This design was run with modified .lib files in place of the original ASAP7 PDK's. Gate delays, capacitances and power were changed (see the excerpt below), so these are not the results of the original ASAP7. The PDK's .lef, .gds and wire RC files are unchanged.

`src/rtl/board_draw_scheduler.sv`:
```
// board_draw_scheduler
//   Sequences the per-tile glyph datapaths that draw the 4x4 sliding-puzzle
//   board. A full-board request draws tiles 0..15 in order. A move request
//   draws one tile. For each tile the block computes the screen origin, pulses
//   the glyph restart for one cycle, and then holds the glyph enable for
//   TILE_CYCLES cycles.
//
//   Optional feature (macro BLANK_SKIP_EN): adds blank_idx. A full redraw
//   skips the empty slot, and a move onto the empty slot completes without
//   drawing anything.
//
// Ports
//   clk           system clock, all logic on posedge
//   reset         synchronous, active-high
//   full_req      request redraw of all tiles (level, sampled each cycle)
//   move_req      request redraw of tile move_idx
//   move_idx[3:0] tile for move_req: row = idx[3:2], col = idx[1:0]
//   blank_idx[3:0] empty slot (BLANK_SKIP_EN only)
//   busy          high whenever the scheduler is not idle
//   done          one-cycle pulse when a request completes
//   tile_idx[3:0] tile currently being drawn
//   tile_x[7:0]   ORIGIN_X + col*TILE_W, feeds glyph xIn
//   tile_y[6:0]   ORIGIN_Y + row*TILE_H, feeds glyph yIn
//   glyph_enable  glyph datapath enable / VGA plot strobe
//   glyph_resetn  active-low restart of the glyph datapath
module board_draw_scheduler #(
    parameter int TILE_CYCLES = 81,
    parameter int TILE_W      = 30,
    parameter int TILE_H      = 30,
    parameter int ORIGIN_X    = 20,
    parameter int ORIGIN_Y    = 0
) (
    input  logic       clk,
    input  logic       reset,
    input  logic       full_req,
    input  logic       move_req,
    input  logic [3:0] move_idx,
`ifdef BLANK_SKIP_EN
    input  logic [3:0] blank_idx,
`endif
    output logic       busy,
    output logic       done,
    output logic [3:0] tile_idx,
    output logic [7:0] tile_x,
    output logic [6:0] tile_y,
    output logic       glyph_enable,
    output logic       glyph_resetn
);

    localparam int CNT_W = (TILE_CYCLES > 2) ? $clog2(TILE_CYCLES) : 1;
    localparam logic [CNT_W-1:0] CNT_LAST = CNT_W'(TILE_CYCLES - 1);
    localparam logic [7:0] TILE_W8   = 8'(TILE_W);
    localparam logic [7:0] TILE_H8   = 8'(TILE_H);
    localparam logic [7:0] ORIGIN_X8 = 8'(ORIGIN_X);
    localparam logic [7:0] ORIGIN_Y8 = 8'(ORIGIN_Y);

    // The origin arithmetic is done at 8 bits and must never wrap.
    if (ORIGIN_X + 3 * TILE_W > 255) begin : gBadOriginX
        $error("board_draw_scheduler: ORIGIN_X + 3*TILE_W exceeds 255");
    end
    if (ORIGIN_Y + 3 * TILE_H > 127) begin : gBadOriginY
        $error("board_draw_scheduler: ORIGIN_Y + 3*TILE_H exceeds 127");
    end

    function automatic logic [7:0] originX(input logic [1:0] col);
        return 8'(ORIGIN_X8 + ({6'd0, col} * TILE_W8));
    endfunction

    function automatic logic [6:0] originY(input logic [1:0] row);
        return 7'(ORIGIN_Y8 + ({6'd0, row} * TILE_H8));
    endfunction

    typedef enum logic [2:0] {IDLE, LOAD, DRAW, NEXT, DONE} stateT;

    stateT            state, nextState;
    logic [CNT_W-1:0] cnt;
    logic             modeFull;
    logic             pendFull, pendMove;
    logic [3:0]       pendIdx;

    logic             startFull, startMove;
    logic [3:0]       startMoveIdx;
    logic [3:0]       firstFullIdx;
    logic [4:0]       nextFullIdx;    // bit 4 set: the full pass is finished
    logic             moveHitsBlank;
    logic [3:0]       tileIdxNext;

    logic             busyNext, doneNext, enableNext, resetnNext;
    logic [7:0]       tileXNext;
    logic [6:0]       tileYNext;

    // Request selection, only acted on in IDLE. Full always wins; a live
    // move request is newer than a pending one.
    always_comb begin
        startFull    = full_req || pendFull;
        startMove    = !startFull && (move_req || pendMove);
        startMoveIdx = move_req ? move_idx : pendIdx;
    end

`ifdef BLANK_SKIP_EN
    always_comb begin
        firstFullIdx  = (blank_idx == 4'd0) ? 4'd1 : 4'd0;
        moveHitsBlank = (startMoveIdx == blank_idx);
        nextFullIdx   = {1'b0, tile_idx} + 5'd1;
        if (nextFullIdx == {1'b0, blank_idx}) begin
            nextFullIdx = {1'b0, tile_idx} + 5'd2;
        end
    end
`else
    always_comb begin
        firstFullIdx  = 4'd0;
        moveHitsBlank = 1'b0;
        nextFullIdx   = {1'b0, tile_idx} + 5'd1;
    end
`endif

    // State register
    always_ff @(posedge clk) begin
        if (reset) begin
            state <= IDLE;
        end else begin
            state <= nextState;
        end
    end

    // Next-state and next tile index
    always_comb begin
        nextState   = state;
        tileIdxNext = tile_idx;
        case (state)
            IDLE: begin
                if (startFull) begin
                    nextState   = LOAD;
                    tileIdxNext = firstFullIdx;
                end else if (startMove) begin
                    nextState   = moveHitsBlank ? DONE : LOAD;
                    tileIdxNext = startMoveIdx;
                end
            end
            LOAD: nextState = DRAW;
            DRAW: begin
                if (cnt == CNT_LAST) begin
                    nextState = NEXT;
                end
            end
            NEXT: begin
                if (modeFull && !nextFullIdx[4]) begin
                    nextState   = LOAD;
                    tileIdxNext = nextFullIdx[3:0];
                end else begin
                    nextState = DONE;
                end
            end
            DONE:    nextState = IDLE;
            default: nextState = IDLE;
        endcase
    end

    // Outputs are registered from the next state so they line up with it.
    always_comb begin
        busyNext   = (nextState != IDLE);
        doneNext   = (nextState == DONE);
        enableNext = (nextState == DRAW);
        resetnNext = (nextState != LOAD);
        tileXNext  = tile_x;
        tileYNext  = tile_y;
        if (nextState == LOAD) begin
            tileXNext = originX(tileIdxNext[1:0]);
            tileYNext = originY(tileIdxNext[3:2]);
        end
    end

    always_ff @(posedge clk) begin
        if (reset) begin
            busy         <= 1'b0;
            done         <= 1'b0;
            glyph_enable <= 1'b0;
            glyph_resetn <= 1'b0;
            tile_idx     <= 4'd0;
            tile_x       <= 8'd0;
            tile_y       <= 7'd0;
        end else begin
            busy         <= busyNext;
            done         <= doneNext;
            glyph_enable <= enableNext;
            glyph_resetn <= resetnNext;
            tile_idx     <= tileIdxNext;
            tile_x       <= tileXNext;
            tile_y       <= tileYNext;
        end
    end

    // Draw counter, mode and one-deep pending requests
    always_ff @(posedge clk) begin
        if (reset) begin
            cnt      <= '0;
            modeFull <= 1'b0;
            pendFull <= 1'b0;
            pendMove <= 1'b0;
        end else begin
            if (state == LOAD) begin
                cnt <= '0;
            end else if (state == DRAW) begin
                cnt <= cnt + 1'b1;
            end

            if (state == IDLE) begin
                if (startFull) begin
                    modeFull <= 1'b1;
                    pendFull <= 1'b0;
                    pendMove <= 1'b0;
                end else if (startMove) begin
                    modeFull <= 1'b0;
                    pendMove <= 1'b0;
                end
            end else begin
                if (full_req) begin
                    pendFull <= 1'b1;
                end
                if (move_req) begin
                    pendMove <= 1'b1;
                end
                // A queued full redraw covers any single tile.
                if (state == DONE && (pendFull || full_req)) begin
                    pendMove <= 1'b0;
                end
            end
        end
    end

    // Last move index seen while busy; only meaningful with pendMove set.
    always_ff @(posedge clk) begin
        if (state != IDLE && move_req) begin
            pendIdx <= move_idx;
        end
    end

endmodule
```
`config.mk`:
```
export PLATFORM = asap7
export DESIGN_NAME = board_draw_scheduler
export DESIGN_NICKNAME = d
export VERILOG_FILES = /design/src/rtl/board_draw_scheduler.sv
export SDC_FILE = /design/constraint.sdc
export NUM_CORES = 1
export LEC_CHECK = 0
export BUFFER_PORTS_ARGS = -buffer_cell BUFx2_ASAP7_75t_R
export CAP_MARGIN = 30
export CORE_MARGIN = 1
export CORE_UTILIZATION = 56
export CORNER = WC
export CTS_CLUSTER_SIZE = 16
export DETAILED_ROUTE_END_ITERATION = 8
export PLACE_DENSITY = 0.81
export SYNTH_ARGS = -nofsm -noshare
export SYNTH_HDL_FRONTEND = slang
export SYNTH_SLANG_ARGS = --single-unit
export WC_NLDM_LIB_FILES = /design/modified/asap7sc7p5t_AO_RVT_SS_nldm_211120.lib /design/modified/asap7sc7p5t_INVBUF_RVT_SS_nldm_220122.lib /design/modified/asap7sc7p5t_OA_RVT_SS_nldm_211120.lib /design/modified/asap7sc7p5t_SIMPLE_RVT_SS_nldm_211120.lib /design/modified/asap7sc7p5t_SEQ_RVT_SS_nldm_220123.lib
```
`constraint.sdc`:
```
# times in ps, capacitances in fF
create_clock -name clk -period 590 [get_ports clk]
set_input_delay 177 -clock clk [delete_from_list [all_inputs] [get_ports clk]]
set_output_delay 177 -clock clk [all_outputs]
set_load 1 [all_outputs]
```
`asap7_excerpts/config.mk`:
```
# Excerpt of asap7/config.mk
# A value set with ?= is a default, which the design's own settings replace.
export DONT_USE_CELLS          = *x1p*_ASAP7* *xp*_ASAP7*
export DONT_USE_CELLS          += SDF* ICG*
export MIN_ROUTING_LAYER       ?= M2
export MIN_CLK_ROUTING_LAYER   ?= M4
export MAX_ROUTING_LAYER       ?= M7
```
`asap7_excerpts/tech.lef`:
```
# Excerpt of asap7/lef/asap7_tech_1x_201209.lef
LAYER M2
  TYPE ROUTING ;
  DIRECTION HORIZONTAL ;
  WIDTH 0.018 ;
  PITCH 0.045 0.036 ;
END M2
LAYER M3
  TYPE ROUTING ;
  DIRECTION VERTICAL ;
  PITCH 0.036 ;
  WIDTH 0.018 ;
END M3
LAYER M4
  TYPE ROUTING ;
  DIRECTION HORIZONTAL ;
  PITCH 0.048 ;
  WIDTH 0.024 ;
END M4
LAYER M5
  TYPE ROUTING ;
  DIRECTION VERTICAL ;
  PITCH 0.048 ;
  WIDTH 0.024 ;
END M5
LAYER M6
  TYPE ROUTING ;
  DIRECTION HORIZONTAL ;
  PITCH 0.064 ;
  WIDTH 0.032 ;
END M6
LAYER M7
  TYPE ROUTING ;
  DIRECTION VERTICAL ;
  PITCH 0.064 ;
  WIDTH 0.032 ;
  TYPE ROUTING ;
  DIRECTION VERTICAL ;
END M7
# Excerpt of asap7/lef/asap7sc7p5t_28_R_1x_220121a.lef
SITE asap7sc7p5t
  CLASS CORE ;
  SIZE 0.054 BY 0.270 ;
END asap7sc7p5t
```
`asap7_excerpts/setRC.tcl`:
```
# Excerpt of asap7/setRC.tcl
# kohm/um and fF/um, for estimates until the routed wires are extracted.
set_layer_rc -layer M2 -resistance 4.62311E-02 -capacitance 1.84542E-01
set_layer_rc -layer M3 -resistance 3.63251E-02 -capacitance 1.53955E-01
set_layer_rc -layer M4 -resistance 2.03083E-02 -capacitance 1.89434E-01
set_layer_rc -layer M5 -resistance 1.93005E-02 -capacitance 1.71593E-01
set_layer_rc -layer M6 -resistance 1.18619E-02 -capacitance 1.76146E-01
set_layer_rc -layer M7 -resistance 1.25311E-02 -capacitance 1.47030E-01
set_wire_rc -signal -resistance 3.23151E-02 -capacitance 1.73323E-01
set_wire_rc -clock -resistance 5.13971E-02 -capacitance 1.44549E-01
```
`asap7_excerpts/modified/cells.lib`:
```
/* modified .lib (not the original values) */
/* Excerpt of the modified library that the flow read. Cells: for some kinds of gate, the type with
   the most instances after synthesis. Some cells of the worst setup path after layout are included.
   Some of that path's arcs have their delay table, with only the index points near the path's slews
   and loads. The other tables are samples, cut to their first index points. Units and nominal
   conditions, the same in each file, are given once. Everything else is left out. */
/* /design/modified/asap7sc7p5t_AO_RVT_SS_nldm_211120.lib (modified) */
library (asap7sc7p5t_AO_RVT_SS_nldm_211120) {
  delay_model : table_lookup;
  capacitive_load_unit (1,ff);
  leakage_power_unit : "1pW";
  time_unit : "1ps";
  voltage_unit : "1V";
  nom_voltage : 0.63;
  lu_table_template (delay_template_7x7_x1) {
    variable_1 : input_net_transition;
    variable_2 : total_output_net_capacitance;
  }
  cell (AO21x1_ASAP7_75t_R) {
    area : 0.08748;
    leakage_power () {
      value : 829.696;
    }
    pin (Y) {
      direction : output;
      function : "(A1 * A2) + (B)";
      max_capacitance : 46.08;
      timing () {
        related_pin : "A1";
        timing_sense : positive_unate;
        timing_type : combinational;
        cell_rise (delay_template_7x7_x1) {
          index_1 ("5, 10, 20");
          index_2 ("0.72, 1.44");
          values ( \
            "19.379, 23.5027", \
            "20.3707, 24.4969", \
            "22.2887, 26.388" \
          );
        }
      }
    }
    pin (A1) {
      direction : input;
      capacitance : 0.586537;
    }
    pin (A2) {
      direction : input;
      capacitance : 0.602207;
    }
    pin (B) {
      direction : input;
      capacitance : 0.603221;
    }
  }
}
/* /design/modified/asap7sc7p5t_INVBUF_RVT_SS_nldm_220122.lib (modified) */
library (asap7sc7p5t_INVBUF_RVT_SS_nldm_211120) {
  lu_table_template (delay_template_7x7_x1) {
    variable_1 : input_net_transition;
    variable_2 : total_output_net_capacitance;
  }
  cell (BUFx2_ASAP7_75t_R) {
    area : 0.0729;
    leakage_power () {
      value : 886.373;
    }
    pin (Y) {
      direction : output;
      function : "A";
      max_capacitance : 92.16;
      timing () {
        related_pin : "A";
        timing_sense : positive_unate;
        timing_type : combinational;
        cell_rise (delay_template_7x7_x1) {
          index_1 ("40, 80");
          index_2 ("1.44, 2.88");
          values ( \
            "44.0424, 50.3951", \
            "56.2722, 62.8038" \
          );
        }
      }
    }
    pin (A) {
      direction : input;
      capacitance : 0.5065;
    }
  }
  cell (INVx1_ASAP7_75t_R) {
    area : 0.04374;
    leakage_power () {
      value : 495.011;
    }
    pin (Y) {
      direction : output;
      function : "!A";
      max_capacitance : 46.08;
      timing () {
        related_pin : "A";
        timing_sense : negative_unate;
        timing_type : combinational;
        cell_rise (delay_template_7x7_x1) {
          index_1 ("40, 80, 160");
          index_2 ("0.72, 1.44, 2.88");
          values ( \
            "25.2096, 33.5328, 46.1322", \
            "33.4124, 45.0019, 62.405", \
            "43.7627, 59.8262, 84.1432" \
          );
        }
      }
    }
    pin (A) {
      direction : input;
      capacitance : 0.61928;
    }
  }
}
/* /design/modified/asap7sc7p5t_OA_RVT_SS_nldm_211120.lib (modified) */
library (asap7sc7p5t_OA_RVT_SS_nldm_211120) {
  lu_table_template (delay_template_7x7_x1) {
    variable_1 : input_net_transition;
    variable_2 : total_output_net_capacitance;
  }
  cell (OA211x2_ASAP7_75t_R) {
    area : 0.11664;
    leakage_power () {
      value : 942.782;
    }
    pin (Y) {
      direction : output;
      function : "(A1 * B * C) + (A2 * B * C)";
      max_capacitance : 92.16;
      timing () {
        related_pin : "A1";
        timing_sense : positive_unate;
        timing_type : combinational;
        cell_rise (delay_template_7x7_x1) {
          index_1 ("5, 10, 20");
          index_2 ("1.44, 2.88, 5.76");
          values ( \
            "27.2404, 31.938, 39.8015", \
            "28.2394, 32.9255, 40.7985", \
            "30.3715, 35.0713, 42.9306" \
          );
        }
      }
    }
    pin (A1) {
      direction : input;
      capacitance : 0.484194;
    }
    pin (A2) {
      direction : input;
      capacitance : 0.515101;
    }
    pin (B) {
      direction : input;
      capacitance : 0.390488;
    }
    pin (C) {
      direction : input;
      capacitance : 0.401417;
    }
  }
}
/* /design/modified/asap7sc7p5t_SIMPLE_RVT_SS_nldm_211120.lib (modified) */
library (asap7sc7p5t_SIMPLE_RVT_SS_nldm_211120) {
  lu_table_template (delay_template_7x7_x1) {
    variable_1 : input_net_transition;
    variable_2 : total_output_net_capacitance;
  }
  power_lut_template (power_template_7x7_x1) {
    variable_1 : input_transition_time;
    variable_2 : total_output_net_capacitance;
  }
  cell (AND3x1_ASAP7_75t_R) {
    area : 0.08748;
    leakage_power () {
      value : 1236.4;
    }
    pin (Y) {
      direction : output;
      function : "(A * B * C)";
      max_capacitance : 46.08;
      timing () {
        related_pin : "A";
        timing_sense : positive_unate;
        timing_type : combinational;
        cell_rise (delay_template_7x7_x1) {
          index_1 ("5, 10, 20");
          index_2 ("0.72, 1.44, 2.88");
          values ( \
            "23.3014, 27.5402, 34.894", \
            "24.1809, 28.3948, 35.7696", \
            "26.1971, 30.4233, 37.7929" \
          );
        }
      }
    }
    pin (A) {
      direction : input;
      capacitance : 0.521235;
    }
    pin (B) {
      direction : input;
      capacitance : 0.485576;
    }
    pin (C) {
      direction : input;
      capacitance : 0.484826;
    }
  }
  cell (NAND2x1_ASAP7_75t_R) {
    area : 0.08748;
    leakage_power () {
      value : 611.94;
    }
    pin (Y) {
      direction : output;
      function : "(!A) + (!B)";
      max_capacitance : 46.08;
      timing () {
        related_pin : "A";
        timing_sense : negative_unate;
        timing_type : combinational;
        cell_rise (delay_template_7x7_x1) {
          index_1 ("5, 10, 20");
          index_2 ("0.72, 1.44, 2.88");
          values ( \
            "12.6808, 16.7017, 24.5741", \
            "14.0737, 18.1291, 26.0342", \
            "17.0706, 21.1015, 29.0068" \
          );
        }
      }
      internal_power () {
        related_pin : "B";
        rise_power (power_template_7x7_x1) {
          index_1 ("5, 10, 20");
          index_2 ("0.72, 1.44, 2.88");
          values ( \
            "0.109932, 0.113371, 0.115872", \
            "0.105417, 0.109723, 0.112705", \
            "0.101911, 0.104234, 0.108581" \
          );
        }
      }
    }
    pin (A) {
      direction : input;
      capacitance : 1.02664;
    }
    pin (B) {
      direction : input;
      capacitance : 1.02613;
    }
  }
  cell (NOR2x1_ASAP7_75t_R) {
    area : 0.08748;
    leakage_power () {
      value : 581.588;
    }
    pin (Y) {
      direction : output;
      function : "(!A * !B)";
      max_capacitance : 46.08;
      timing () {
        related_pin : "A";
        timing_sense : negative_unate;
        timing_type : combinational;
        cell_rise (delay_template_7x7_x1) {
          index_1 ("5, 10, 20");
          index_2 ("0.72, 1.44, 2.88");
          values ( \
            "17.152, 22.8716, 34.186", \
            "19.1595, 24.9215, 36.2824", \
            "22.6347, 28.4398, 39.8698" \
          );
        }
      }
      internal_power () {
        related_pin : "B";
        rise_power (power_template_7x7_x1) {
          index_1 ("5, 10");
          index_2 ("0.72, 1.44");
          values ( \
            "0.211294, 0.214369", \
            "0.205629, 0.209318" \
          );
        }
      }
    }
    pin (A) {
      direction : input;
      capacitance : 1.03423;
    }
    pin (B) {
      direction : input;
      capacitance : 1.05122;
    }
  }
  cell (OR3x1_ASAP7_75t_R) {
    area : 0.08748;
    leakage_power () {
      value : 1009.46;
    }
    pin (Y) {
      direction : output;
      function : "(A) + (B) + (C)";
      max_capacitance : 46.08;
      timing () {
        related_pin : "A";
        timing_sense : positive_unate;
        timing_type : combinational;
        cell_rise (delay_template_7x7_x1) {
          index_1 ("5, 10, 20");
          index_2 ("0.72, 1.44, 2.88");
          values ( \
            "21.5609, 27.023, 37.4896", \
            "23.5155, 29.0045, 39.5204", \
            "27.4136, 32.8735, 43.2699" \
          );
        }
      }
    }
    pin (A) {
      direction : input;
      capacitance : 0.450327;
    }
    pin (B) {
      direction : input;
      capacitance : 0.41894;
    }
    pin (C) {
      direction : input;
      capacitance : 0.419368;
    }
  }
  cell (TIELOx1_ASAP7_75t_R) {
    area : 0.04374;
    leakage_power () {
      value : 1.12617;
    }
    pin (L) {
      direction : output;
      function : "0";
    }
  }
  cell (XOR2x2_ASAP7_75t_R) {
    area : 0.16038;
    leakage_power () {
      value : 1514.1;
    }
    pin (Y) {
      direction : output;
      function : "(A * !B) + (!A * B)";
      max_capacitance : 92.16;
      timing () {
        related_pin : "A";
        timing_sense : positive_unate;
        timing_type : combinational;
        when : "!B";
        cell_rise (delay_template_7x7_x1) {
          index_1 ("5, 10");
          index_2 ("1.44, 2.88, 5.76");
          values ( \
            "35.3123, 41.8392, 53.0851", \
            "36.8694, 43.3823, 54.6202" \
          );
        }
      }
    }
    pin (A) {
      direction : input;
      capacitance : 0.8642;
    }
    pin (B) {
      direction : input;
      capacitance : 0.919179;
    }
  }
}
/* /design/modified/asap7sc7p5t_SEQ_RVT_SS_nldm_220123.lib (modified) */
library (asap7sc7p5t_SEQ_RVT_SS_nldm_220123) {
  lu_table_template (delay_template_7x7) {
    variable_1 : input_net_transition;
    variable_2 : total_output_net_capacitance;
  }
  power_lut_template (passive_power_template_7x1) {
    variable_1 : input_transition_time;
  }
  cell (DFFHQNx1_ASAP7_75t_R) {
    area : 0.2916;
    leakage_power () {
      value : 1983.39;
    }
    pin (QN) {
      direction : output;
      function : "IQN";
      max_capacitance : 46.08;
      timing () {
        related_pin : "CLK";
        timing_sense : non_unate;
        timing_type : rising_edge;
        cell_fall (delay_template_7x7) {
          index_1 ("20, 40, 80");
          index_2 ("2.88, 5.76, 11.52");
          values ( \
            "66.0747, 79.221, 100.707", \
            "70.7878, 83.9364, 105.461", \
            "78.119, 91.2663, 112.798" \
          );
        }
      }
    }
    pin (CLK) {
      direction : input;
      capacitance : 0.540432;
      internal_power () {
        when : "(!D * !QN)";
        fall_power (passive_power_template_7x1) {
          index_1 ("5, 10");
          values ( \
            "0.302372, 0.300963" \
          );
        }
      }
    }
    pin (D) {
      direction : input;
      capacitance : 0.634918;
    }
    ff (IQN,IQNN) {
      clocked_on : "CLK";
      next_state : "!D";
    }
  }
}
```
Results with the modified .lib:
**Word-level counts from Yosys, hierarchy flattened**

Index checks and enable logic that the tools add are counted.

- Word-level logic and storage cells: 66
- Register bits: 39
- Output and inout port bits: 23

- Reductions and logical operators: 18
- Add/subtract/negate cells: 3
- Equal/unequal tests: 11
- Mux-type cells: 19
- Multipliers: 2

Operator list:

| kind | number |
|---|---|
| 4-bit two-way mux | 4 |
| 2-bit by 4-bit multiplier with 6-bit output (second input constant) | 2 |
| 3-bit two-way mux | 4 |
| 3-bit case mux with 4 select lines | 1 |
| 3-bit by 2-bit equality test with 1-bit output (second input constant) | 3 |
| 1-bit two-way mux | 9 |
| 3-bit nonzero test | 3 |
| 5-bit by 7-bit adder with 8-bit output (first input constant) | 1 |
| 4-bit case mux with 2 select lines | 1 |
| 7-bit by 1-bit adder with 7-bit output (second input constant) | 1 |
| 7-bit equality test (second input constant) | 1 |
| 3-bit by 1-bit equality test with 1-bit output (second input constant) | 2 |
| 3-bit equality test (second input constant) | 2 |
| 2-bit AND reduction | 3 |
| 4-bit by 1-bit adder with 5-bit output (second input constant) | 1 |
| 1-bit logical AND | 4 |
| 2-bit nonzero test | 2 |
| 3-bit logical NOT | 1 |
| 3-bit by 1-bit inequality test with 1-bit output (second input constant) | 1 |
| 3-bit inequality test (second input constant) | 1 |
| 1-bit logical NOT | 2 |
| 1-bit logical OR | 2 |
| 2-bit inequality test (second input constant) | 1 |
| 2-bit OR reduction | 1 |

**Logic depth before layout (Yosys ltp)**

- Depth in word-level cells: 8
- Gate-level depth with buffers: 9
- Mapped depth without buffers: 6

**Worst setup path after synthesis**

Ideal clock, no wire load.

- Kind: input-to-reg
- Start point: in move_req
- End point: reg tile_y[6]
- Setup slack: 98.7 ps
- Path buffers: 1
- Stages: 7
- Data arrival time: 470.6 ps
- Cells stage by stage: BUFx6f INVx1 AO21x1 AND3x1 AOI221x1 OR4x1 NAND2x1

- Longest elaborated chain between the ends: 6

Ends and longest elaborated chain:

| what | line | text |
|---|---|---|
| start: declaration | 36 | `input logic move_req,` |
| 1-bit logical OR | 96 | `startMove = !startFull && (move_req \|\| pendMove);` |
| 1-bit logical AND | 96 |  |
| 4-bit two-way mux / 3-bit two-way mux (equally long branches) | 135 | `end else if (startMove) begin` |
| 4-bit two-way mux / 3-bit two-way mux (equally long branches) | 132 | `if (startFull) begin` |
| 4-bit case mux with 2 select lines / 3-bit case mux with 4 select lines (equally long branches) | 130 | `case (state)` |
| 2-bit by 4-bit multiplier with 6-bit output / 3-bit by 1-bit equality test with 1-bit output (equally long branches) | 70, 167 |  |
| end signal: assignment | 189 | `tile_y <= tileYNext;` |
| end: declaration | 45 | `output logic [6:0] tile_y,` |

Parallel ways exist; a longest one is shown, timed or not.
A chain may end at the register's enable or synchronous reset.

**Worst setup path after layout**

- Start point: reg tile_idx[2]
- End point: out tile_idx[2]

RTL lines:

| what | line | text |
|---|---|---|
| start: declaration | 43 | `output logic [3:0] tile_idx,` |
| start signal: assignment | 187 | `tile_idx <= tileIdxNext;` |

No word-level cell between the ends.

**Use of the excerpt's cells after synthesis**

Cells by type:

| cell type | number | area of all instances (um2) |
|---|---|---|
| DFFHQNx1 | 34 | 9.914 |
| INVx1 | 26 | 1.137 |
| NAND2x1 | 17 | 1.487 |
| NOR2x1 | 14 | 1.225 |
| AO21x1 | 12 | 1.050 |
| AND3x1 | 10 | 0.875 |
| OR3x1 | 9 | 0.787 |
| BUFx2 | 8 | 0.583 |
| OA211x2 | 5 | 0.583 |
| XOR2x2 | 4 | 0.642 |
| TIELOx1 | 1 | 0.044 |
| types not in the excerpt (21) | 46 | 5.380 |
| all cells | 186 | 23.707 |

**Slew, load and delay along the final worst setup path**

Extracted parasitics: loads include the wires, and delays are computed at the effective capacitance, not at the whole load.

- Kind: reg-to-output
- Launch clock arrival: 102.8 ps

Arc by arc:

| cell type | timing arc | edges | wire delay to the input (ps) | slew at the input (ps) | load capacitance (fF) | arc delay (ps) | output arrival (ps) |
|---|---|---|---|---|---|---|---|
| DFFHQNx1 | CLK -> QN | rise -> fall | 0.0 | 79.2 | 4.49 | 85.0 | 187.8 |
| INVx1 | A -> Y | fall -> rise | 0.5 | 50.8 | 2.02 | 42.2 | 230.4 |
| BUFx2 | A -> Y | rise -> rise | 0.2 | 52.5 | 1.13 | 46.5 | 277.1 |

- Data arrival time: 277.2 ps
- Data required time: 413.0 ps
- Setup slack: 135.8 ps

Results with the modified .lib:
==> reports/results.ini <==
[min_path]
hold_class=reg -> reg
hold_start=pendMove$_SDFFE_PP0P_
holdPathEnd=pendMove$_SDFFE_PP0P_
hold_depth=1

[logic_synthesis]
synthFlopType=DFFHQNx1
yosysSeqAreaShare_pct=41.8
synth-seq-cells=34
synth.most_common_cell=DFFHQNx1
yosys-top-cells-area=DFFHQNx1, NAND2x1, NOR2x1
synth_area_leader_cell=DFFHQNx1
netlist_area_sq_um=23.7
synth_warnings=1
synth_common_cells=DFFHQNx1, INVx1, NAND2x1, NOR2x1, AO21x1
postSynthAreaPerCell_sq_um=0.127
async_flop_share_pct=0
synth.distinct_cells=32
yosys.area.top_type_share_pct=41.8
postSynthCellCount=186

[floorplanning]
rows=23
dieArea_sq_um=72.4
pin_count=31
die_h_microns=8.51
initial_core_util_pct=58.9
die_x_microns=8.51
core_area_sq_um=40.2

[timing]
fin_crit_sh_pct=77.0
finalHoldViolations=0
finalCriticalPeriod_ps=454
tightest_slew_ps=146
setup_viol=0
drv_slew=0
rsz0062_at_grt=no
timing.fmax_ghz=2.20
fin_skew_ps=11.8
tns_ps=0
relSlewSlack_pct=54.3
whs_ps=67.5

[critical_path]
reg2reg_depth=6
slowest_delay_ps=85
crit_family=buffers and inverters
cp_cell_sequence=INVx1, BUFx2
timing.rr.start=state[2]$_SDFF_PP0_
crit_buf_inv=2
worstPathRequired_ps=413
crit_type=reg -> out
worst_r2r_endpoint=cnt[5]$_SDFFE_PP0P_
critPathMaxFanout=5
worst_ep_arrival_time_ps=277
cp-end-kind=primary output
crit_path_start_kind=flip-flop
critPathSlowestCell=DFFHQNx1
rrSetupSlack_ps=169

[route]
post-route-drc-count=0
routed_wl_microns=381
drtIter0Drc=27
wire_per_inst_microns=1.48
viasPerCell=6.08
ant_nets=0
dr.pass1.iters=2
dr_total_vias=1569

[clocking]
path_clk_slew_ps=79
clkSinkCount=34
clkLatencyLatePin_ps=103
cts_setup_buffers=0
cts-resized-gates=0
cts_root_buffer=BUFx2
numCtsBuffers=5
h-tree-depth=2
cts_buffer_depth=2
cts_hold_buf=0
cts_tree=built

[global_route]
grt_usage_pct=7.09
grt_max_degree=14
grt-ovfl-total=0
grt_pass1_wl_microns=627
grt_pass1_vias=1526

[placement]
gp_congestion=0.502
io_buffer_count=27
dp_hpwl_microns=293
placed_cell_area_sq_um=26.1

[power]
powerDensity_nw_per_um2=5620
power.total_w=0.000152
power_leakage_nw=189
peakVddDrop_mv=1.72

[finish]
fillers=203
fin_util_pct=67.3
syn_to_final_growth_pct=14.2
multiInputGateArea_sq_um=11.4
seqCellArea_sq_um=9.91
final_area_sq_um=27.1
insertedDiodeCount=0
layout-drive-gt1-share_pct=32.5
nets=219

[job]
drv_cap=0

[outcome]
status=completed

==> state kept, by name, summed over array words and instances (netlist names), 3 cells and up <==
signal    count
cnt           7
tile_x        5
tile_idx      4
pendIdx       4
state         3
tile_y        5
==> stage by stage <==
step | std cells | worst slack (ps)
6_report | 258 | 136
5_1_grt | 258 | 123
3_5_place_dp | 250 | 62.9
3_3_place_gp | 250 | 68.8
4_1_cts | 258 | 137
2_1_floorplan | 188 | 98.7
==> layer usage <==
layer | share of wire, % | routed length [microns] | GRT usage (%) | up-vias
M7 | 0 | 0 | 0 | -
M6 | 0 | 0 | 0 | 0
M5 | 4.7 | 18 | 2.81 | 0
M4 | 8.1 | 31 | 3.57 | 24
M3 | 51 | 193 | 14.6 | 84
M2 | 36 | 137 | 13.6 | 811
M1 | - | - | - | 650
==> cells in the final DEF, fill, tap and decap left out, types with 2 or more instances in the layout <==
cell type / instances
AND2x2: 8
AND3x1: 10
AO21x1: 12
AOI21x1: 6
BUFx12f: 2
BUFx2: 33
DFFHQNx1: 34
INVx1: 26
NAND2x1: 17
NAND3x1: 2
NOR2x1: 14
OA211x2: 5
OA21x2: 5
OAI21x1: 3
OR2x2: 4
OR3x1: 9
OR4x1: 2
TIELOx1: 3
XOR2x2: 4
==> area by class of cell <==
cell class,count,share of cell area (%)
Multi-Input combinational cell,112,42.2
Sequential cell,34,36.6
Timing Repair Buffer,28,7.54
Tap cell,46,4.95
Inverter,27,4.47
Clock buffer,7,3.28
Tie cell,3,0.485
Clock inverter,1,0.431
==> worst max path at each step <==
stage / startpoint / to / slack, ps / cells past startpoint
floorplan: move_req / tile_y[6]$_SDFFE_PP0P_ / 99 / 7
global placement: move_req / tile_y[6]$_SDFFE_PP0P_ / 69 / 7
detailed placement: move_req / tile_y[6]$_SDFFE_PP0P_ / 63 / 7
CTS: tile_idx[2]$_SDFF_PP0_ / tile_idx[2] / 137 / 2
global route: tile_idx[2]$_SDFF_PP0_ / tile_idx[2] / 123 / 2
finish: tile_idx[2]$_SDFF_PP0_ / tile_idx[2] / 136 / 2
==> cells by family (layout without fill, tap and decap cells) <==
family                 count (synthesis)  after routing  synth area share [%]
AND/OR/NAND/NOR                       68             68                  26.1
AO/OA/AOI/OAI                         39             39                  18.7
buffers and inverters                 39             63                  9.78
flip-flops                            34             34                  41.8
XOR/XNOR                               5              5                  3.38
other                                  1              3                 0.185
==> where the power goes <==
part / leakage [nW] / internal, W / switching [W]
combinational: 122 / 0.0000255 / 0.0000299
clock: 9.02 / 0.0000168 / 0.0000231
sequential: 57.8 / 0.0000481 / 0.00000849
total: 189 / 0.0000905 / 0.0000615
(Power assumes the default switching activity.)
